[src/rtl/bs_pkg.sv]
// Shared types and defaults for the shift datapath (barrel shifter and normalizer).
package bs_pkg;

    localparam int DATA_W_DEF  = 32;
    localparam int SHIFT_W_DEF = 5;

    typedef enum logic [1:0] {
        IDLE  = 2'd0,
        SHIFT = 2'd1,
        DONE  = 2'd2
    } bs_norm_state_t;

endpackage

[src/rtl/bs_normalizer_if.sv]
// Valid/ready bus of the normalizer: the slave modport is the block, the master modport
// is whoever feeds it words and consumes its results.
interface bs_normalizer_if #(
    parameter int DATA_W  = 32,
    parameter int SHIFT_W = $clog2(DATA_W)
) ();

    logic               in_valid;
    logic               in_ready;
    logic [DATA_W-1:0]  data_in;
    logic               out_valid;
    logic               out_ready;
    logic [DATA_W-1:0]  data_out;
    logic [SHIFT_W-1:0] shift_amt;
    logic               zero;

    modport slave (
        input  in_valid, data_in, out_ready,
        output in_ready, out_valid, data_out, shift_amt, zero
    );

    modport master (
        output in_valid, data_in, out_ready,
        input  in_ready, out_valid, data_out, shift_amt, zero
    );

endinterface

[src/rtl/bs_norm_stage.sv]
// One binary-search step of the leading-zero count: if the top 2^k bits are all zero,
// the word is shifted left by 2^k and hit is raised.
module bs_norm_stage
    import bs_pkg::*;
#(
    parameter int DATA_W  = DATA_W_DEF,
    parameter int SHIFT_W = $clog2(DATA_W)
) (
    input  logic [DATA_W-1:0]  w,
    input  logic [SHIFT_W-1:0] k,
    output logic [DATA_W-1:0]  w_out,
    output logic               hit
);

    logic [SHIFT_W-1:0] amt;
    logic [DATA_W-1:0]  top_mask;

    always_comb begin
        amt      = SHIFT_W'(1) << k;
        top_mask = ~({DATA_W{1'b1}} >> amt);
        hit      = (w & top_mask) == '0;
        w_out    = hit ? (w << amt) : w;
    end

endmodule

[src/rtl/bs_normalizer.sv]
// Multi-cycle normalizer: left-justifies a word and reports the shift amount used.
// Define BS_NORM_EARLY_EXIT_EN to skip the search for words with MSB set or all zeros.
module bs_normalizer
    import bs_pkg::*;
#(
    parameter int DATA_W  = DATA_W_DEF,
    parameter int SHIFT_W = $clog2(DATA_W)
) (
    input  logic        clk,
    input  logic        reset,
    bs_normalizer_if.slave bus
);

    bs_norm_state_t     state_q, state_d;
    logic [DATA_W-1:0]  w_q, w_d;
    logic [SHIFT_W-1:0] acc_q, acc_d;
    logic [SHIFT_W-1:0] k_q, k_d;
    logic [DATA_W-1:0]  data_out_q, data_out_d;
    logic [SHIFT_W-1:0] shift_amt_q, shift_amt_d;
    logic               zero_q, zero_d;

    logic [DATA_W-1:0]  stage_w;
    logic               stage_hit;

    bs_norm_stage #(
        .DATA_W  (DATA_W),
        .SHIFT_W (SHIFT_W)
    ) u_stage (
        .w     (w_q),
        .k     (k_q),
        .w_out (stage_w),
        .hit   (stage_hit)
    );

    always_comb begin
        state_d     = state_q;
        w_d         = w_q;
        acc_d       = acc_q;
        k_d         = k_q;
        data_out_d  = data_out_q;
        shift_amt_d = shift_amt_q;
        zero_d      = zero_q;
        case (state_q)
            IDLE: begin
                if (bus.in_valid) begin
                    w_d     = bus.data_in;
                    acc_d   = '0;
                    k_d     = SHIFT_W'(SHIFT_W - 1);
                    state_d = SHIFT;
`ifdef BS_NORM_EARLY_EXIT_EN
                    if (bus.data_in[DATA_W-1] || (bus.data_in == '0)) begin
                        state_d     = DONE;
                        data_out_d  = bus.data_in;
                        shift_amt_d = bus.data_in[DATA_W-1] ? '0 : SHIFT_W'(DATA_W - 1);
                        zero_d      = !bus.data_in[DATA_W-1];
                    end
`endif
                end
            end
            SHIFT: begin
                w_d = stage_w;
                if (stage_hit) begin
                    acc_d = acc_q + (SHIFT_W'(1) << k_q);
                end
                // The last stage commits straight into the output registers.
                if (k_q == '0) begin
                    state_d     = DONE;
                    data_out_d  = stage_w;
                    shift_amt_d = acc_d;
                    zero_d      = (stage_w == '0);
                end else begin
                    k_d = k_q - SHIFT_W'(1);
                end
            end
            DONE: begin
                if (bus.out_ready) begin
                    state_d = IDLE;
                end
            end
            default: state_d = IDLE;
        endcase
    end

    always_ff @(posedge clk or posedge reset) begin
        if (reset) begin
            state_q     <= IDLE;
            w_q         <= '0;
            acc_q       <= '0;
            k_q         <= '0;
            data_out_q  <= '0;
            shift_amt_q <= '0;
            zero_q      <= 1'b0;
        end else begin
            state_q     <= state_d;
            w_q         <= w_d;
            acc_q       <= acc_d;
            k_q         <= k_d;
            data_out_q  <= data_out_d;
            shift_amt_q <= shift_amt_d;
            zero_q      <= zero_d;
        end
    end

    assign bus.in_ready  = (state_q == IDLE) && !reset;
    assign bus.out_valid = (state_q == DONE);
    assign bus.data_out  = data_out_q;
    assign bus.shift_amt = shift_amt_q;
    assign bus.zero      = zero_q;

endmodule

[src/flat_wrapper.sv]
// flat-port wrapper written by rule: the top's interface ports become plain ports
module bs_normalizer_flat import bs_pkg::*;
#(
    parameter int DATA_W  = DATA_W_DEF,
    parameter int SHIFT_W = $clog2(DATA_W)
)
  (clk, reset, bus_in_valid, bus_data_in, bus_out_ready, bus_in_ready, bus_out_valid, bus_data_out, bus_shift_amt, bus_zero);
  bs_normalizer_if #(.DATA_W(DATA_W), .SHIFT_W(SHIFT_W)) bus_i ();
  input  logic clk;
  input  logic reset;
  input wire logic [$bits(bus_i.in_valid)-1:0] bus_in_valid;
  input wire logic [$bits(bus_i.data_in)-1:0] bus_data_in;
  input wire logic [$bits(bus_i.out_ready)-1:0] bus_out_ready;
  output wire logic [$bits(bus_i.in_ready)-1:0] bus_in_ready;
  output wire logic [$bits(bus_i.out_valid)-1:0] bus_out_valid;
  output wire logic [$bits(bus_i.data_out)-1:0] bus_data_out;
  output wire logic [$bits(bus_i.shift_amt)-1:0] bus_shift_amt;
  output wire logic [$bits(bus_i.zero)-1:0] bus_zero;
  assign bus_i.in_valid = bus_in_valid;
  assign bus_i.data_in = bus_data_in;
  assign bus_i.out_ready = bus_out_ready;
  assign bus_in_ready = bus_i.in_ready;
  assign bus_out_valid = bus_i.out_valid;
  assign bus_data_out = bus_i.data_out;
  assign bus_shift_amt = bus_i.shift_amt;
  assign bus_zero = bus_i.zero;
  bs_normalizer #(.DATA_W(DATA_W), .SHIFT_W(SHIFT_W)) u_core (.clk(clk), .reset(reset), .bus(bus_i));
endmodule
[config.mk]
export PLATFORM = asap7
export DESIGN_NAME = bs_normalizer_flat
export DESIGN_NICKNAME = d
export VERILOG_FILES = /design/src/rtl/bs_pkg.sv /design/src/rtl/bs_normalizer_if.sv /design/src/rtl/bs_norm_stage.sv /design/src/rtl/bs_normalizer.sv /design/src/flat_wrapper.sv
export SDC_FILE = /design/constraint.sdc
export NUM_CORES = 1
export LEC_CHECK = 0
export BUFFER_PORTS_ARGS = -buffer_cell BUFx2_ASAP7_75t_R
export CORE_ASPECT_RATIO = 1.25
export CORE_UTILIZATION = 26
export CORNER = BC
export CTS_CLUSTER_DIAMETER = 30
export DETAILED_ROUTE_END_ITERATION = 10
export PLACE_DENSITY_LB_ADDON = 0.1
export REMOVE_ABC_BUFFERS = 1
export SETUP_SLACK_MARGIN = 40.0
export SLEW_MARGIN = 40
export SYNTH_ARGS = -nofsm -noshare
export SYNTH_HDL_FRONTEND = slang
export SYNTH_SLANG_ARGS = --single-unit
export TNS_END_PERCENT = 10
[constraint.sdc]
# times in ps, capacitances in fF
create_clock -name clk -period 310 [get_ports clk]
set_input_delay 15.5 -clock clk [delete_from_list [all_inputs] [get_ports clk]]
set_output_delay 15.5 -clock clk [all_outputs]
set_load 5 [all_outputs]
Word level (Yosys, flattened, before mapping)
Index checks and enable logic that the tools add are counted.
{ "totals": {"ff_bits": 82, "inputBits": 36, "wordCells": 44} }
{ "classes": {"add_sub_neg": 2, "n_eq_ne": 6, "n_shift": 3, "n_mux": 13, "bitwise_logic": 2, "reduce_logical": 11} }
{ "op_table": {"columns": ["operator", "n"], "rows": [
  ["$logic_not 32->1", 2],
  ["$mux 32", 2],
  ["$pmux 32 s2", 1],
  ["$and 32x32->32", 1],
  ["$not 32->32", 1],
  ["$shl 32x5->32", 1],
  ["$shr 32x5->32 const A", 1],
  ["$mux 5", 4],
  ["$pmux 5 s2", 2],
  ["$mux 2", 3],
  ["$ne 2x2->1 const B", 3],
  ["$pmux 2 s3", 1],
  ["$reduce_and 3->1", 2],
  ["$add 5x5->5", 1],
  ["$logic_not 5->1", 1],
  ["$shl 1x5->5 const A", 1],
  ["$sub 5x1->5 const B", 1],
  ["$reduce_and 2->1", 2],
  ["$eq 2x1->1 const B", 1],
  ["$eq 2x2->1 const B", 1],
  ["$logic_not 2->1", 1],
  ["$ne 2x1->1 const B", 1],
  ["$reduce_bool 2->1", 1],
  ["$logic_and 1x1->1", 1],
  ["$logic_not 1->1", 1]
]} }

Longest topological paths before layout
Gate-level depths: netlist of the first run.
{ "logic_depth": {"ltp_word": 7, "mapped_depth": 14, "ltp_nobuf": 10} }

By module
Synthesis of the first run repeated with hierarchy kept, for this count alone.
{ "unflattened": {"hier_cells": 825, "area_unflattened_um2": 97.788} }
{ "by_module_without_submodules": {"columns": ["mod", "n_inst", "cells_per_inst", "area_each_um2"], "rows": [
  ["bs_normalizer", 1, 478, 64.560],
  ["bs_norm_stage", 1, 347, 33.228]
]} }

Worst setup path after synthesis of the first run
OpenSTA, ideal clock, no wires.
{ "synth_timing": {"path_kind": "register -> register", "startpoint": "reg u_core.k_q[0]", "endpoint": "reg u_core.zero_q (netlist: u_core.bus.zero)", "setup_time_ps": 15.4, "arrival_ps": 289.1, "t_required_ps": 294.6, "path_slack_ps": 5.5, "path_stages_with_launch": 13, "n_path_buf": 3, "period_less_slack_ps": 304.5, "cell_sequence": "DFFASRHQNx1 > NAND2x2 > AOI21x1 > AO32x1 > BUFx6f > OR3x1 > BUFx6f > BUFx12f > OA31x2 > AO21x1 > OR5x1 > OR5x1 > OAI22x1"} }
{ "synth_via": {"elab_chain_cells": 7, "word_cells_on_any_way": 10} }
{ "synth_lines": {"columns": ["item", "line_no", "source"], "rows": [
  ["from (decl)", "bs_normalizer.sv:17", "logic [SHIFT_W-1:0] k_q, k_d;"],
  ["from (signal assigned)", "bs_normalizer.sv:97", "k_q <= k_d;"],
  ["$shl 1x5->5", "bs_norm_stage.sv:19", "amt = SHIFT_W'(1) << k;"],
  ["$shr 32x5->32", "bs_norm_stage.sv:20", "top_mask = ~({DATA_W{1'b1}} >> amt);"],
  ["$not 32->32", "bs_norm_stage.sv:20", null],
  ["$and 32x32->32", "bs_norm_stage.sv:21", "hit = (w & top_mask) == '0;"],
  ["$logic_not 32->1", "bs_norm_stage.sv:21", null],
  ["$mux 32", "bs_norm_stage.sv:22", "w_out = hit ? (w << amt) : w;"],
  ["$logic_not 32->1", "bs_normalizer.sv:70", "zero_d = (stage_w == '0);"],
  ["to (signal assigned)", "bs_normalizer.sv:100", "zero_q <= zero_d;"],
  ["to (decl)", "bs_normalizer.sv:20", "logic zero_q, zero_d;"]
]} }
Parallel ways exist; a longest one is shown, timed or not.
A chain may end at the register's enable or synchronous reset.

Worst setup path after layout of the first run
{ "layout_timing": {"startpoint": "reg u_core.k_q[4]", "endpoint": "reg u_core.zero_q (netlist: u_core.bus.zero)"} }
The elaborated chain is that of the path after synthesis.

==> metrics.md, run 1 <==
| Metric | Value |
|---|---|
| Outcome | `complete, but fails checks` |
| Failing checks | `negative setup slack` |
| Critical Path AT | `357 ps` |
| Worst r2r src | `u_core.k_q[4]` |
| Critical path class | `flip-flop to flip-flop` |
| Gpl congestion | `0.6134` |
| M3 wire length | `1829 µm` |
| FP Rows | `78` |
| Routed length per instance | `2.843 µm` |
| Final worst setup slack | `-8.767 ps` |
| Buffers added on ports | `75` |
| M4 wire length | `160 µm` |
| Reg2Reg Depth | `11` |
| DR vias | `8607` |
| Seq/Total Area, Yosys | `33.10%` |
| Clock skew | `3.248 ps` |
| Initial Util | `26.30%` |
| CP Launch Point | `u_core.k_q[4]` |
| Hold Crit Endpoint | `u_core.w_q[21]` |
| Critical path peak fanout | `8` |
| Post-synth ARST share | `100.0%` |
| Netlist cell types | `40` |
| Hold Path Stages | `4` |
| Synth Area per Inst | `0.1261 µm²` |
| Clock Path Buffers | `2` |
| Later-pin clock latency in the skew report | `51 ps` |
| DR vias/cell | `7.072` |
| Min-Delay Startpoint | `bus_data_in[21]` |
| Die Y | `23.25 µm` |
| Final WL | `3460 µm` |
| CP endpoint kind | `flip-flop` |
| Type of origin of the critical path | `flip-flop` |
| DRT iter0 DRCs | `137` |
| CTS sink count | `82` |
| Dominant synthesized flop cell | `DFFASRHQNx1` |
| Unrepaired setup endpoints after global routing | `true` |
| Buf+Inv Stages, Crit Path | `2` |
| Antenna diode count | `0` |
| TritonCTS buffer count | `9` |
| Clock-pin slew on the worst setup and hold paths | `19 ps` |
| Pin count of the biggest net entering global routing | `38` |
| Mapped Cells | `745` |
| Post-Syn Area | `93.92 µm²` |
| CP max stage delay | `56 ps` |
| Final setup fails | `1` |
| Pre-antenna DRT Iters | `4` |
| Final ANT Viol Nets | `0` |
| Layout Nets | `1095` |
| #FFs+latches synth | `82` |
| Post-Route Setup TNS | `-8.767 ps` |
| CTS tree | `built` |
| CP Cell Sequence | `BUFx3 -> NAND3x1 -> OR3x1 -> AOI21x1 -> OR3x2 -> BUFx6f -> OA31x2 -> OR5x1 -> OR4x1 -> OR3x1 -> OAI22x1` |
| Final Hold Violating Endpoints | `0` |
| HP Class | `input pin to flip-flop` |
| Share of post-route cells with drive strength above 1 | `46.09%` |
| WL M2 | `1348 µm` |
| Min Clock Period, post-route | `318.8 ps` |
| Max_slew headroom | `69.95%` |
| CTS root buf | `BUFx4` |
| Cell family with most CP delay | `simple AND/OR/NAND/NOR gates` |
| # DRC | `0` |
| Total GRT Usage | `9.497%` |
| Vias in the first global route | `7878` |
| Max Fclk | `3137 MHz` |
| Worst R2R Setup Slack | `-9 ps` |
| Place WS | `-6.831 ps` |
| Placed insts | `1142` |
| Critical Path RT | `348 ps` |
| Core footprint | `357.1 µm²` |
| Fin crit share | `102.8%` |
| MaxCap Viol Count | `0` |
| Finished Layout Cells | `1217` |
| I/O Pins | `76` |
| Slew at the pin with the worst max-slew slack | `96.15 ps` |
| Synth warnings | `1` |
| Chip width | `19.00 µm` |
| Commonest non-fill, non-tap cell in the layout | `BUFx3` |
| Most frequent cells in the layout | `BUFx3, BUFx2, AO21x1` |
| FF-to-FF End | `u_core.bus.zero` |
| CTS H-Tree Depth | `3` |
| HPWL Detailed | `2691 µm` |
| Area grow syn2layout | `32.32%` |
| Die ar. | `441.7 µm²` |
| Global-route wire length before repair | `4959 µm` |
| Slew Limit Fails | `0` |
| Total gr overflow | `0` |
| CP most frequent cell | `OR3x1` |
| Fill cells | `1918` |
| Critical Path Slowest Stage Cell | `DFFASRHQNx1` |
synthesized netlist by cell type, types with 2 or more instances:
| master | n | area [µm²] |
|---|---|---|
| AOI211x1 | 6 | 1.050 |
| BUFx6f | 5 | 0.7290 |
| AO31x2 | 3 | 0.6998 |
| FAx1 | 3 | 0.6124 |
| AO32x1 | 17 | 1.983 |
| OAI22x1 | 6 | 0.8748 |
| DFFASRHQNx1 | 82 | 31.08 |
| OA31x2 | 8 | 1.750 |
| AOI21x1 | 18 | 2.100 |
| AO22x1 | 11 | 1.443 |
| OR2x2 | 16 | 1.400 |
| NAND2x1 | 36 | 3.149 |
| AND2x2 | 42 | 3.674 |
| OA21x2 | 40 | 4.082 |
| AND4x1 | 12 | 1.225 |
| AND3x1 | 34 | 2.974 |
| OAI21x1 | 9 | 1.050 |
| AO21x1 | 106 | 9.273 |
| AO221x1 | 4 | 0.5832 |
| OR3x1 | 28 | 2.449 |
| OA22x2 | 8 | 1.166 |
| BUFx4f | 3 | 0.3499 |
| INVx1 | 91 | 3.980 |
| AOI22x1 | 10 | 1.458 |
| BUFx3 | 10 | 0.8748 |
| BUFx2 | 43 | 3.135 |
| XNOR2x2 | 2 | 0.3208 |
| OR5x1 | 4 | 0.4666 |
| NAND2x2 | 3 | 0.4374 |
| OA211x2 | 47 | 5.482 |
| OR4x1 | 8 | 0.8165 |
| NOR2x1 | 22 | 1.925 |
through the flow:
| step | area [µm²] | hold WS [ps] | util (%) |
|---|---|---|---|
| 2_1_floorplan | 92.12 | 22.33 | - |
| 6_report | 124.3 | 3.627 | 34.80 |
| 3_3_place_gp | 116.1 | 30.94 | 32.52 |
| 3_5_place_dp | 116.1 | 30.72 | 32.52 |
| 5_1_grt | 124.3 | 0.07497 | 34.80 |
| 4_1_cts | 123.1 | 0.3888 | 34.47 |
metal layers:
| metal | track usage (%) | vias to the layer above | share of wire, % |
|---|---|---|---|
| M2 | 20.16 | 4913 | 39 |
| M7 | 0.2296 | - | 0.26 |
| M3 | 21.01 | 422 | 53 |
| M5 | 3.159 | 2 | 3.2 |
| M1 | - | 3176 | - |
| M4 | 1.442 | 92 | 4.6 |
| M6 | 0 | 2 | 0 |
tightest hold or removal path: stages:
cell and delay (ps):
BUFx2 11, BUFx2 12, OA22x2 15, AO21x1 13
how the worst max path moves through the flow:
| stage | endpoint | slack, ps | depth (start not counted) |
|---|---|---|---|
| 2_1_floorplan | u_core.bus.zero | -260 | 9 |
| 3_3_place_gp | u_core.bus.zero | -6 | 12 |
| 3_5_place_dp | u_core.bus.zero | -7 | 9 |
| 4_1_cts | u_core.bus.zero | -4 | 12 |
| 5_1_grt | u_core.bus.zero | -13 | 10 |
| 6_report | u_core.bus.zero | -9 | 11 |
cells by family after synthesis:
logic type      Yosys count  share of synthesized area [%]
xor+xnor                  2                         0.3415
other cells               1                        0.04657
compound gates          296                          35.81
simple gates            207                          20.06
flops                    82                          33.10
buf+inv                 154                          9.997
fa+ha+maj                 3                         0.6520
cell type report:
cell class / count / area [µm²] / area share, %
clock buffer: 15 / 1.662 / 1.337
inverter: 92 / 4.082 / 3.285
multi-input combinational: 508 / 54.08 / 43.51
tie: 82 / 3.587 / 2.886
sequential: 82 / 31.08 / 25.01
clock inverter: 1 / 0.08748 / 0.07039
timing repair buffer: 281 / 25.15 / 20.24
tap: 156 / 4.549 / 3.660
sequential cells by signal (all words and copies together) (netlist names):
register	cells
u_core.bus.zero	1
u_core.w_q	32
u_core.bus.data_out	32
u_core.k_q	5
u_core.state_q	2
u_core.acc_q	5
u_core.bus.shift_amt	5
timing repair:
item                       CTS  global route
pin swaps                   35            48
hold buffers                44             0
setup buffers               11             4
gates resized for setup     30            19
setup endpoints to repair   57            61
gates cloned                 0             0
hold endpoints to repair    44             0
Power of run 1 is not shown: default switching activity piles up to over one toggle a cycle in this logic, so the estimate is an artifact.
==> inputs of run 2 (changes only) <==
Settings changed: CORE_UTILIZATION 26 to 35.
==> run 2 against run 1 <==
  * The run still ends with negative setup slack unresolved
  * Largest cell class unchanged
  * Non-clock buffer count fell by 9
  * Worst hold slack lost 0.57 ps
  * Maximum frequency increased by 1.0%
  * Routed wire length decreased by 8.7%
  * Clock-buffer cell count down 3
  * Cell count is 2.5% lower
  * Critical endpoint unchanged
  * First-iteration DRC count rose by 58%
  * Sequential share of layout area up 0.15 points
  * Via count is 2.7% higher
==> metrics.md, run 2 (synthesized netlist as in run 1, its figures left out) <==
| Metric | Value |
|---|---|
| CP Cell Sequence | `NAND2x1 -> OR3x2 -> BUFx3 -> AOI21x1 -> OR3x2 -> BUFx6f -> BUFx12f -> AOI22x1 -> OR5x1 -> OR4x1 -> OR3x1 -> OAI22x1` |
| Slew at the pin with the worst max-slew slack | `115.8 ps` |
| MaxCap Viol Count | `0` |
| Clock-pin slew on the worst setup and hold paths | `20 ps` |
| # DRC | `0` |
| WHS | `3.060 ps` |
| Gpl congestion | `0.6331` |
| Worst r2r src | `u_core.k_q[4]` |
| Total gr overflow | `0` |
| HPWL Detailed | `2363 µm` |
| Outcome | `complete, but fails checks` |
| FF+latch area | `31.08 µm²` |
| Multi-input gate area | `54.46 µm²` |
| Die ar. | `338.3 µm²` |
| CP most frequent cell | `OR3x2` |
| CP endpoint kind | `flip-flop` |
| Core footprint | `263.8 µm²` |
| Final setup fails | `1` |
| Area grow syn2layout | `31.51%` |
| Failing checks | `negative setup slack` |
| FP Rows | `67` |
| I/O Pins | `76` |
| Later-pin clock latency in the skew report | `51 ps` |
| Type of origin of the critical path | `flip-flop` |
| Cell family with most CP delay | `simple AND/OR/NAND/NOR gates` |
| Critical Path AT | `352 ps` |
| TritonCTS buffer count | `9` |
| Routed length per instance | `2.660 µm` |
| Chip width | `16.65 µm` |
| CTS sink count | `82` |
| Total GRT Usage | `11.15%` |
| M4 wire length | `218 µm` |
| Antenna diode count | `0` |
| Initial Util | `35.61%` |
| Max Used Layer | `M5` |
| Layout Nets | `1088` |
| Slew Limit Fails | `0` |
| Clock skew | `3.779 ps` |
| Vias in the first global route | `8048` |
| Pre-antenna DRT Iters | `4` |
| Max Fclk | `3169 MHz` |
| Unrepaired setup endpoints after global routing | `true` |
| CTS tree | `built` |
| Critical Path RT | `347 ps` |
| DR vias/cell | `7.447` |
| Buffers added on ports | `75` |
| CP Launch Point | `u_core.k_q[4]` |
| DRT iter0 DRCs | `216` |
| CTS root buf | `BUFx4` |
| Final WL | `3158 µm` |
| WL M2 | `1133 µm` |
| Final ANT Viol Nets | `0` |
| HP Class | `input pin to flip-flop` |
| Final Hold Violating Endpoints | `0` |
| Max_slew headroom | `63.82%` |
| DR vias | `8839` |
| Global-route wire length before repair | `4623 µm` |
| Fill cells | `1419` |
| Buf+Inv Stages, Crit Path | `3` |
| CP max stage delay | `60 ps` |
| Min-Delay Startpoint | `bus_data_in[21]` |
| Share of post-route cells with drive strength above 1 | `45.68%` |
| Clock Path Buffers | `2` |
| Critical path class | `flip-flop to flip-flop` |
| Pin count of the biggest net entering global routing | `47` |
| Most frequent cells in the layout | `BUFx3, BUFx2, AO21x1` |
| Critical path peak fanout | `8` |
| Fin crit share | `101.8%` |
| Final worst setup slack | `-5.531 ps` |
| Commonest non-fill, non-tap cell in the layout | `BUFx3` |
| Critical Path Slowest Stage Cell | `DFFASRHQNx1` |
| Min Clock Period, post-route | `315.5 ps` |
| M3 wire length | `1686 µm` |
| Die Y | `20.32 µm` |
| CTS H-Tree Depth | `3` |
## run 2: cell type report
type | count | area share, %
tie | 82 | 2.904
clock buffer | 12 | 1.263
clock inverter | 3 | 0.2007
tap | 134 | 3.163
inverter | 92 | 3.317
multi-input combinational | 510 | 44.09
timing repair buffer | 272 | 19.90
sequential | 82 | 25.17
## run 2: stage by stage
stage	instances	TNS (ps)	setup WS [ps]	utilization, %	instance area, µm²
after floorplan	764	-13768	-260.3	-	92.12
after global placement	1107	-4.330	-4.330	43.26	114.1
after detailed placement	1107	-6.759	-6.759	43.26	114.1
after CTS	1181	0	0.07219	46.15	121.7
after global routing	1187	-9.543	-9.543	46.83	123.5
final	1187	-5.531	-5.531	46.83	123.5
## run 2: per-layer routing
layer  up-vias  global-route usage (%)
M7           -                       0
M6           0                       0
M5           0                   3.677
M4         107                   1.838
M3         584                   24.57
M2        4983                   23.72
M1        3165                       -
## run 2: worst paths after layout
| kind | end | slack [ps] | depth (start not counted) |
|---|---|---|---|
| max in group asynchronous | u_core.w_q[1] | 263 | 4 |
| min in group asynchronous | u_core.bus.data_out[23] | 6 | 4 |
| min | u_core.w_q[21] | 3 | 4 |
| max reg2reg | u_core.bus.zero | -6 | 12 |
| max | u_core.bus.zero | -6 | 12 |
| min reg2reg | u_core.bus.shift_amt[1] | 39 | 1 |
## run 2: what timing repair did
action	4_1_cts	5_1_grt
hold buffers	36	1
gates cloned	2	1
setup endpoints to repair	54	57
endpoints found under the hold margin	47	1
pin swaps	18	43
setup buffers	21	4
resized for setup	21	36
## run 2: tightest hold or removal path: cells and delay by family
| kind | cells | cell delay [ps] |
|---|---|---|
| buf+inv | 2 | 23 |
| compound gates | 2 | 28 |
Power of run 2 is left out for the same reason.
==> inputs of run 3 (changes only) <==
--- a/config.mk
+++ b/config.mk
@@ -7,2 +7,3 @@
 export LEC_CHECK = 0
+export ABC_AREA = 1
 export BUFFER_PORTS_ARGS = -buffer_cell BUFx2_ASAP7_75t_R
--- a/constraint.sdc
+++ b/constraint.sdc
@@ -4,2 +4,2 @@
 set_output_delay 15.5 -clock clk [all_outputs]
-set_load 5 [all_outputs]
+set_load 1 [all_outputs]
==> run 3 against run 2 <==
  * The flow now finishes without violations
  * Clock skew rose by 0.40 ps
  * Global-route usage is 1.2 points lower
  * Register-to-register slack better by 19 ps
  * Highest routed layer unchanged
==> metrics.md, run 3 <==
| Metric | Value |
|---|---|
| Seq/Total Area, Yosys | `27.84%` |
| Clock-pin slew on the worst setup and hold paths | `22 ps` |
| Layout Nets | `1260` |
| Post-Syn Area | `111.6 µm²` |
| Design Area, Final | `140.0 µm²` |
| Synth area leaders | `DFFASRHQNx1, NOR2x1, AOI21x1` |
| Share of post-route cells with drive strength above 1 | `31.00%` |
| Worst R2R Setup Slack | `14 ps` |
| Final Hold Violating Endpoints | `0` |
| Yosys top cell by area | `DFFASRHQNx1` |
| Final worst setup slack | `13.66 ps` |
| Max Fclk | `3375 MHz` |
| CP endpoint kind | `flip-flop` |
| Synth warnings | `1` |
| Critical path class | `flip-flop to flip-flop` |
| DR vias/cell | `6.712` |
| DRT iter0 DRCs | `116` |
| Pre-antenna DRT Iters | `4` |
| Total gr overflow | `0` |
| #FFs+latches synth | `82` |
| Top Usage Layer GRT | `M2` |
| M4 Usage GRT | `1.999%` |
| Die Y | `21.97 µm` |
| M3 Resource Use GR | `21.91%` |
| Placed insts | `1235` |
| Die ar. | `394.9 µm²` |
| Min Clock Period, post-route | `296.3 ps` |
| Total GRT Usage | `9.991%` |
| Slew at the pin with the worst max-slew slack | `91.29 ps` |
| Synth Area per Inst | `0.1193 µm²` |
| Multi-input gate area | `71.49 µm²` |
| FF+latch area | `31.08 µm²` |
| WHS | `9.753 ps` |
| Fin crit share | `95.59%` |
| Chip width | `17.97 µm` |
| Antenna diode count | `0` |
| CTS tree | `built` |
| Dominant synthesized flop cell | `DFFASRHQNx1` |
| Most frequent cells in the layout | `BUFx2, NOR2x1, INVx1, NAND2x1, AOI21x1` |
| Clock skew | `4.176 ps` |
| Area grow syn2layout | `25.38%` |
| Fill cells | `1828` |
| Initial Util | `35.56%` |
| FP Rows | `73` |
| I/O Pins | `76` |
| Core footprint | `314.0 µm²` |
| Unrepaired setup endpoints after global routing | `true` |
| Critical Path AT | `335 ps` |
| Max_slew headroom | `71.47%` |
| Synth top cells by count | `NOR2x1, NAND2x1, INVx1` |
| TritonCTS buffer count | `9` |
| Critical path peak fanout | `7` |
| Slew Limit Fails | `0` |
| Later-pin clock latency in the skew report | `53 ps` |
| MaxCap Viol Count | `0` |
| Placed inst area | `126.0 µm²` |
| Gpl congestion | `0.5819` |
| Outcome | `finished clean` |
| Commonest non-fill, non-tap cell in the layout | `BUFx2` |
| # DRC | `0` |
| Place WS | `6.156 ps` |
| Routed length per instance | `2.334 µm` |
| Count leader, synth | `NOR2x1` |
| Post-synth ARST share | `100.0%` |
| Buffers added on ports | `75` |
| Mapped Cells | `936` |
| Final setup fails | `0` |
| M2 GRT Util | `22.18%` |
| CTS H-Tree Depth | `3` |
| CTS root buf | `BUFx4` |
| Critical Path RT | `348 ps` |
| Pin count of the biggest net entering global routing | `65` |
| Vias in the first global route | `8590` |
| Final ANT Viol Nets | `0` |
| Finished Layout Cells | `1372` |
| DR vias | `9209` |
| Final WL | `3202 µm` |
| Netlist cell types | `35` |
| Global-route wire length before repair | `4863 µm` |
| Clock Path Buffers | `2` |
| Type of origin of the critical path | `flip-flop` |
| HPWL Detailed | `2363 µm` |
| HP Class | `input pin to flip-flop` |
| CTS sink count | `82` |
| Synth top area share | `27.84%` |
## run 3: changes by cell type after synthesis, sizes merged, moves of 11 or more
cell	delta
AND3	-28
NAND2	+82
AO22	+14
OAI21	+84
AO32	-11
AOI21	+79
AO21	-28
OR3	-28
AND2	-33
NOR2	+129
INV	+23
OA211	-47
## run 3: repair_timing
action                                  in CTS  in global routing
gates cloned                                 6                  0
endpoints found under the setup margin      42                 54
hold buffers                                65                  0
resized for setup                           32                  6
pin swaps                                   43                 12
hold endpoints to repair                    44                  0
setup buffers                               47                  3
## run 3: worst max-delay path, stage by stage (launching register included)
cell and delay [ps]:
DFFASRHQNx1 55, BUFx3 22, NAND3x2 13, NOR2x2 23, BUFx6f 23, NOR2x1 13
NOR2x1 12, NAND2x1 14, AOI21x1 11, NOR2x1 13, NAND2x1 9, NAND2x1 9
NAND2x1 11, NOR2x1 10, NAND2x1 10, NOR2x1 10, NAND2x1 8, OAI21x1 9
## run 3: path summary, 6_finish.rpt
| path | startpoint | to | cells after the start |
|---|---|---|---|
| worst max-delay path | u_core.k_q[3] | u_core.bus.zero | 17 |
| worst min-delay path | bus_data_in[26] | u_core.w_q[26] | 5 |
| worst max register to register | u_core.k_q[3] | u_core.bus.zero | 17 |
| worst min register to register | u_core.bus.data_out[0] | u_core.bus.data_out[0] | 1 |
| max in group asynchronous | reset | u_core.w_q[12] | 5 |
| min in group asynchronous | reset | u_core.bus.shift_amt[0] | 5 |
## run 3: cell type report
cell class	instances	share of cell area, %
clock inverters	5	0.3125
flip-flops and latches	82	22.21
multi-input cells	683	51.07
well taps	146	3.042
clock buffers	11	0.9479
repair buffers	248	16.03
inverters	115	3.823
tie cells	82	2.563
## run 3: routing by layer
metal	wire length, µm	part of all wire (%)
M7	0	0
M6	0	0
M5	62	1.9
M4	163	5.1
M3	1696	53
M2	1280	40
## run 3: cell families after synthesis
family	count (synthesis)	synth area share, %
xor+xnor	1	0.1437
compound gates	351	34.69
buf+inv	170	9.037
fa+ha+maj	3	0.5485
flops	82	27.84
simple gates	328	27.70
other cells	1	0.03918
## run 3: per-stage QoR
step	TNS (ps)	util, %
floorplan	-7913	-
global placement	0	40.13
detailed placement	0	40.13
CTS	0	44.35
global route	0	44.58
finish	0	44.58
Power of run 3 is left out for the same reason.
